==> config.mk <==
export PLATFORM = asap7
export DESIGN_NAME = shift_seq_ctrl
export DESIGN_NICKNAME = d
export VERILOG_FILES = /design/src/rtl/shift_seq_ctrl_pkg.sv /design/src/rtl/shift_seq_ctrl_shift_step.sv /design/src/rtl/shift_seq_ctrl.sv
export SDC_FILE = /design/constraint.sdc
export NUM_CORES = 1
export LEC_CHECK = 0
export BUFFER_PORTS_ARGS = -buffer_cell BUFx2_ASAP7_75t_R
export CORE_ASPECT_RATIO = 0.9
export CORE_MARGIN = 2
export CORE_UTILIZATION = 24
export CORNER = WC
export DETAILED_ROUTE_END_ITERATION = 16
export PLACE_DENSITY = 0.43
export SLEW_MARGIN = 5
export SYNTH_ARGS = -nofsm -noshare
export SYNTH_HDL_FRONTEND = slang
export SYNTH_HIERARCHICAL = 1
export SYNTH_MINIMUM_KEEP_SIZE = 0
export SYNTH_SLANG_ARGS = --single-unit
==> constraint.sdc <==
# times in ps, capacitances in fF
create_clock -name clk -period 596 [get_ports clk]
set_input_delay 29.8 -clock clk [delete_from_list [all_inputs] [get_ports clk]]
set_output_delay 29.8 -clock clk [all_outputs]
set_load 0.5 [all_outputs]
==> src/rtl/shift_seq_ctrl_pkg.sv <==
// Shared definitions for the multi-pass shift sequencer: op encodings,
// FSM state type, per-pass limit and the effective-amount rule.
package shift_seq_ctrl_pkg;

  localparam logic [1:0] OP_SRL = 2'b00;
  localparam logic [1:0] OP_SLL = 2'b01;
  localparam logic [1:0] OP_SRA = 2'b10;
  localparam logic [1:0] OP_ROR = 2'b11;

  localparam logic [2:0] MAX_STEP = 3'd7;

  typedef enum logic [1:0] {
    ST_IDLE  = 2'd0,
    ST_SHIFT = 2'd1,
    ST_DONE  = 2'd2
  } state_e;

  // Rotates wrap modulo 8; every other op saturates at a full 8-bit shift.
  function automatic logic [3:0] eff_amount(input logic [4:0] amt, input logic [1:0] op);
    if (op == OP_ROR) return {1'b0, amt[2:0]};
    else if (amt > 5'd8) return 4'd8;
    else return amt[3:0];
  endfunction

endpackage

==> src/rtl/shift_seq_ctrl_shift_step.sv <==
// Single combinational shift pass of 0..7 positions; the only shift
// datapath in the sequencer.
module shift_step
  import shift_seq_ctrl_pkg::*;
(
  input  logic [7:0] data_i,
  input  logic [2:0] amt_i,
  input  logic [1:0] op_i,
  output logic [7:0] data_o
);

  logic [7:0] sra_res;

  assign sra_res = $unsigned($signed(data_i) >>> amt_i);

  always_comb begin
    data_o = data_i;
    case (op_i)
      OP_SRL:  data_o = data_i >> amt_i;
      OP_SLL:  data_o = data_i << amt_i;
      OP_SRA:  data_o = sra_res;
      OP_ROR:  data_o = (data_i >> amt_i) | (data_i << (4'd8 - {1'b0, amt_i}));
      default: data_o = data_i;
    endcase
  end

endmodule

==> src/rtl/shift_seq_ctrl.sv <==
// Sequenced 8-bit shifter: captures an operand on start, applies the
// requested shift in passes of at most MAX_STEP bits, then pulses done.
module shift_seq_ctrl
  import shift_seq_ctrl_pkg::*;
(
  input  logic       clk,
  input  logic       rst_n,
  input  logic       start,
  input  logic [7:0] a,
  input  logic [4:0] amt,
  input  logic [1:0] op,
  output logic       busy,
  output logic       done,
  output logic [7:0] result,
  output state_e     state_o
);

  // Handshake: start is sampled only in IDLE and accepted on that edge;
  // busy is high from the accepting edge until the return to IDLE; done is
  // a one-cycle pulse in DONE with result valid, and result then holds
  // until the next accepted start. start while busy is dropped, not queued.

  state_e     state_q, state_d;
  logic [7:0] acc_q, acc_d;
  logic [3:0] rem_q, rem_d;
  logic [1:0] op_q, op_d;
  logic [2:0] step;
  logic [3:0] eff;
  logic [7:0] shifted;

  assign step = (rem_q > {1'b0, MAX_STEP}) ? MAX_STEP : rem_q[2:0];
  assign eff  = eff_amount(amt, op);

  shift_step u_shift_step (
    .data_i (acc_q),
    .amt_i  (step),
    .op_i   (op_q),
    .data_o (shifted)
  );

  always_ff @(posedge clk or negedge rst_n) begin
    if (!rst_n) begin
      state_q <= ST_IDLE;
      acc_q   <= 8'h00;
      rem_q   <= 4'd0;
      op_q    <= 2'b00;
    end else begin
      state_q <= state_d;
      acc_q   <= acc_d;
      rem_q   <= rem_d;
      op_q    <= op_d;
    end
  end

  always_comb begin
    state_d = state_q;
    acc_d   = acc_q;
    rem_d   = rem_q;
    op_d    = op_q;
    case (state_q)
      ST_IDLE: begin
        if (start) begin
          acc_d   = a;
          op_d    = op;
          rem_d   = eff;
          state_d = (eff != 4'd0) ? ST_SHIFT : ST_DONE;
        end
      end
      ST_SHIFT: begin
        acc_d = shifted;
        rem_d = rem_q - {1'b0, step};
        if (rem_q == {1'b0, step}) state_d = ST_DONE;
      end
      ST_DONE: state_d = ST_IDLE;
      default: state_d = ST_IDLE;
    endcase
  end

  // Both flags decode registered state only, so no input reaches them combinationally.
  assign busy    = (state_q != ST_IDLE);
  assign done    = (state_q == ST_DONE);
  assign result  = acc_q;
  assign state_o = state_q;

endmodule

==> results.cfg, run 1 <==
[layout]
area_delta_synth_final_pct = 14.3
nFillCells = 593
drive_gt1_share_pct = 42.3
fin_nets = 310
antenna_cells = 0
multi_input_area_um2 = 19.1
seqCellArea_um2 = 6.07
fin_area_um2 = 33.1

[worst_hold_path]
hp-class = input pin to async pin

[synth]
synth_warnings = 33
ys_types = 41
ys.flop_type = DFFASRHQNx1
synth_area_um2 = 28.9
yosysSeqAreaShare_pct = 21.0
avgSynthCellArea_um2 = 0.117
synthCells = 248
ys_ff_latch = 16
async_reset_ff_share_pct = 100

[run]
cap_violations = 0

[route]
firstDrtPassIters = 2
vias = 2584
remaining_drc_errors = 0
wl_m2_um = 337
drtIter0Drc = 82
drtAntennaViolNets = 0
vias_per_cell = 7.08
wl_m3_um = 369
wire_per_inst_um = 2.21
drt-total-wl_um = 807
wl_m4_um = 75

[sta]
worst_pin_slew_ps = 186
hold_viol = 0
layout_min_cycle_time_ps = 566
rsz0062_at_grt = no
maxSlewHeadroom_pct = 41.8
finalSetupTns_ps = 0
fin_worst_skew_ps = 3.28
timing.final.ws_setup_ps = 29.7
slew_viol_final = 0
finalHoldWorstSlack_ps = 10.3
setup_viol = 0
max_freq_ghz = 1.77
fin_crit_sh_pct = 95.0

[cts]
cts_sinks = 16
cts_root_buf = BUFx4
clk_path_buf_depth = 2
cts_setup_buffers = 0
numCtsBuffers = 3
cts_tree = done
clock_latency_ps = 72
htree_levels = 1
path_clk_slew_ps = 30

[pwr]
combPwrFrac_pct = 81.6
p_clk_share_pct = 5.0
internal-power_mw = 0.215
switching_share_pct = 45.5
power-per-cell-area_mw_per_mm2 = 12000
switchingPower_mw = 0.180
ir_drop_uv = 1820
pwr-share-seq_pct = 13.4
totalPowerFinal_mw = 0.396
leakage_nw = 325

[placement]
dp.final_hpwl_um = 626
place_congestion = 0.580
dp_slack_ps = 18.8
dpl_cell_area_um2 = 32.3
io_buffers = 29

[floorplan]
die_x_um = 15.6
floorplan.initialDensity_pct = 25.2
core-area_um2 = 115
design.portCount = 30
die_h_um = 14.4
dieArea_um2 = 224
placementRows = 37

[setup_path]
path_class = flop to flop
critPathSlowestCell = DFFASRHQNx1
crit_path_max_fanout = 17
crit_arrival_ps = 633
critPathRequiredTime_ps = 663
cp-start-kind = flop
end_kind = flop
path_cells = NAND2x1 -> INVx2 -> OA211x2 -> OR3x1 -> OA211x2 -> OR3x1 -> AND3x1 -> AO21x1 -> OA21x2
max_stage_delay_ps = 109
r2r_cells = 9

[global_routing]
grt_pass1_vias = 2295
overflow = 0
grt_max_degree = 22
track_usage_pct = 4.22
grt_pass1_wl_um = 1230

[outcome]
status = completed
power groups by stage:
stage	registers, mW	clock network (mW)	logic [mW]
after floorplan	0.0518	0	0.296
after global placement	0.0539	0	0.326
after detailed placement	0.0540	0	0.323
after CTS	0.0533	0.0200	0.324
after global routing	0.0542	0.0208	0.340
final	0.0530	0.0197	0.323
layer usage:
metal | up-vias | track usage, % | share of wire [%]
M7 | - | 0.0762 | 0.12
M2 | 1424 | 9.93 | 42
M4 | 25 | 1.55 | 9.3
M3 | 158 | 8.15 | 46
M1 | 973 | - | -
M5 | 2 | 0.684 | 2.6
M6 | 2 | 0.134 | 0.25
metrics by stage:
step / std cells / utilization (%)
detailed placement: 357 / 28.1
floorplan: 263 / -
global route: 365 / 28.8
global placement: 357 / 28.1
CTS: 365 / 28.8
finish: 365 / 28.8
cells by family (layout without fill, tap and decap cells):
| kind of cell | after synthesis | in the layout | share of synthesized area, % |
|---|---|---|---|
| compound gates | 101 | 101 | 38.0 |
| buf+inv | 47 | 75 | 12.9 |
| xor+xnor | 1 | 1 | 0.554 |
| other cells | 1 | 16 | 0.151 |
| flops | 16 | 16 | 21.0 |
| simple gates | 82 | 82 | 27.4 |
flip-flops by register name (all words and copies together), names as in the netlist:
signal	cells
state_o	2
rem_q	4
result	8
op_q	2
area by class of cell:
type                       count  share of cell area, %
tap                           74                   6.53
tie                           16                   2.12
timing repair buffer          47                   10.5
inverter                      24                   3.35
clock buffer                   4                   1.46
sequential                    16                   18.3
multi-input combinational    184                   57.7
synthesized netlist by cell type, drive strengths merged (2+ instances only):
| master | n | area share, % |
|---|---|---|
| OAI21 | 6 | 2.4 |
| DFFASRHQN | 16 | 21 |
| OA21 | 18 | 6.4 |
| OR2 | 5 | 1.5 |
| AOI21 | 2 | 0.81 |
| OR3 | 12 | 3.7 |
| NAND2 | 15 | 4.7 |
| AND4 | 8 | 2.8 |
| AO22 | 9 | 4.4 |
| OR4 | 3 | 1.1 |
| NOR2 | 9 | 3.1 |
| OA211 | 18 | 7.3 |
| AO21 | 35 | 11 |
| BUF | 23 | 9.1 |
| INV | 24 | 3.8 |
| AND3 | 15 | 4.9 |
| AND2 | 12 | 4.0 |
| AO32 | 8 | 3.2 |
worst paths after layout:
check	end	from	slack [ps]
min	result[2]	rst_n	10
max	result[7]	rem_q[3]	30
max reg2reg	result[7]	rem_q[3]	30
min reg2reg	result[1]	result[1]	104
min in group clk	rem_q[2]	amt[2]	14
max in group asynchronous	rem_q[1]	rst_n	552
cell usage in the layout, fill, tap and decap left out, types with 3 or more instances in the layout:
cell,synthesis,layout
AND4x1,8,8
AO21x1,35,35
NAND2x1,14,14
AND3x1,14,14
OA211x2,18,18
AO32x1,8,8
AO22x2,7,7
OR2x2,5,5
BUFx2,8,44
NOR2x1,7,7
INVx1,22,22
BUFx3,7,3
OAI21x1,6,6
BUFx4,0,3
TIEHIx1,1,16
OR4x1,3,3
AND2x2,10,10
OR3x1,11,11
DFFASRHQNx1,16,16
OA21x2,18,18
critical path, delay by kind of cell (launching register included):
family                 cells  cell delay [ps]
AOI/OAI and AO/OA          4              202
buffers and inverters      1               63
DFF                        1              109
and+or+nand+nor            4              182
timing repair:
item	4_1_cts	5_1_grt
setup endpoints to repair	0	1
hold endpoints to repair	18	0
hold buffers	4	0
resized for setup	0	1
Power figures use the tool's default switching activity.
==> run 2: changes to the inputs <==
Settings changed: CORE_MARGIN 2 to 1.2.
==> results.cfg, run 2 (synthesized netlist as in run 1, its figures left out) <==
[run]
cap_violations = 0

[sta]
worst_pin_slew_ps = 182
finalHoldWorstSlack_ps = 9.19
max_freq_ghz = 1.74
finalSetupTns_ps = 0
rsz0062_at_grt = no
slew_viol_final = 0
fin_crit_sh_pct = 96.4
maxSlewHeadroom_pct = 43.1
layout_min_cycle_time_ps = 574
setup_viol = 0
timing.final.ws_setup_ps = 21.6
hold_viol = 0
fin_worst_skew_ps = 4.67

[pwr]
power-per-cell-area_mw_per_mm2 = 12000
combPwrFrac_pct = 82.0
leakage_nw = 324
switching_share_pct = 45.8
totalPowerFinal_mw = 0.396
p_clk_share_pct = 4.9
switchingPower_mw = 0.182
ir_drop_uv = 1850
internal-power_mw = 0.214
pwr-share-seq_pct = 13.1

[floorplan]
core-area_um2 = 118
die_x_um = 14.0
design.portCount = 30
placementRows = 38
floorplan.initialDensity_pct = 24.5
die_h_um = 12.8
dieArea_um2 = 179

[route]
remaining_drc_errors = 0
drt-total-wl_um = 796
wire_per_inst_um = 2.17
top_layer = M5
firstDrtPassIters = 4
drtAntennaViolNets = 0
drtIter0Drc = 35
vias_per_cell = 7.04
wl_m4_um = 50
wl_m3_um = 370
wl_m2_um = 344
vias = 2577

[setup_path]
r2r_setup_slack_ps = 22
end_kind = flop
r2r_end = result[1]
path_class = flop to flop
critPathSlowestCell = DFFASRHQNx1
max_stage_delay_ps = 122
r2r_cells = 9
critPathRequiredTime_ps = 664
crit_path_max_fanout = 17
cp-start-kind = flop
crit_path_frequent_cell = OA21x2
path_cells = NAND2x1 -> INVx1 -> OA21x2 -> OA21x2 -> OA211x2 -> OR4x1 -> AND3x1 -> AO21x1 -> OA21x2
crit_arrival_ps = 642
worstReg2RegStart = rem_q[3]

[placement]
dp_slack_ps = 15.3
io_buffers = 29
dpl_cell_area_um2 = 32.3
dp.final_hpwl_um = 598
place_congestion = 0.552

[layout]
final_common_cell = BUFx2
drive_gt1_share_pct = 42.4
fin_nets = 309
multi_input_area_um2 = 19.1
largest_reg_flops = 8
layout_common_cells = 45 x BUFx2, 35 x AO21x1, 22 x INVx1
area_delta_synth_final_pct = 14.5
seqCellArea_um2 = 6.07
nFillCells = 594
antenna_cells = 0
fin_area_um2 = 33.1

[global_routing]
grt_max_degree = 22
track_usage_pct = 5.36
grt_pass1_wl_um = 1230
grt_pass1_vias = 2402
overflow = 0

[cts]
cts_tree = done
clk_path_buf_depth = 2
cts_root_buf = BUFx4
path_clk_slew_ps = 30
clock_latency_ps = 73
htree_levels = 1
numCtsBuffers = 3
cts_sinks = 16
cts_setup_buffers = 0

[worst_hold_path]
hp-class = input pin to async pin

[outcome]
status = completed
## run 2: worst max-delay path: cells and delay by family (launching register included)
family | cells | cell delay, ps
flops | 1 | 122
simple gates | 3 | 133
compound gates | 5 | 236
buf+inv | 1 | 77
## run 2: power by group through the flow
stage                     combinational [mW]  clock, mW  sequential, mW
after floorplan                        0.296          0          0.0518
after global placement                 0.325          0          0.0522
after detailed placement               0.322          0          0.0522
after CTS                              0.323     0.0197          0.0516
after global routing                   0.341     0.0206          0.0530
final                                  0.325     0.0194          0.0521
## run 2: timing repair
item | 4_1_cts | 5_1_grt
gates resized for setup | 0 | 2
hold buffers | 4 | 0
setup endpoints to repair | 0 | 1
hold endpoints to repair | 18 | 0
## run 2: metrics by stage
step / utilization (%) / std cells
floorplan: - / 263
global placement: 27.3 / 358
detailed placement: 27.3 / 358
CTS: 28.0 / 366
global route: 28.1 / 366
finish: 28.1 / 366
## run 2: area by class of cell
type                    instances  share of cell area [%]
tie cells                      16                    2.11
clock buffers                   4                    1.45
repair buffers                 46                    10.3
flip-flops and latches         16                    18.3
well taps                      76                    6.69
multi-input cells             184                    57.8
inverters                      24                    3.35
## run 2: layer usage
metal,vias up,global-route usage [%]
M5,0,1.35
M3,156,10.3
M6,0,0
M2,1420,13.1
M7,-,0
M1,971,-
M4,30,1.20
## run 2: worst max-delay path by stage
stage / cells after the start / to / startpoint
finish: 9 / result[1] / rem_q[3]
global route: 9 / result[1] / rem_q[3]
CTS: 9 / result[7] / rem_q[3]
detailed placement: 9 / result[7] / rem_q[3]
global placement: 10 / result[1] / rem_q[3]
floorplan: 12 / result[7] / rem_q[3]
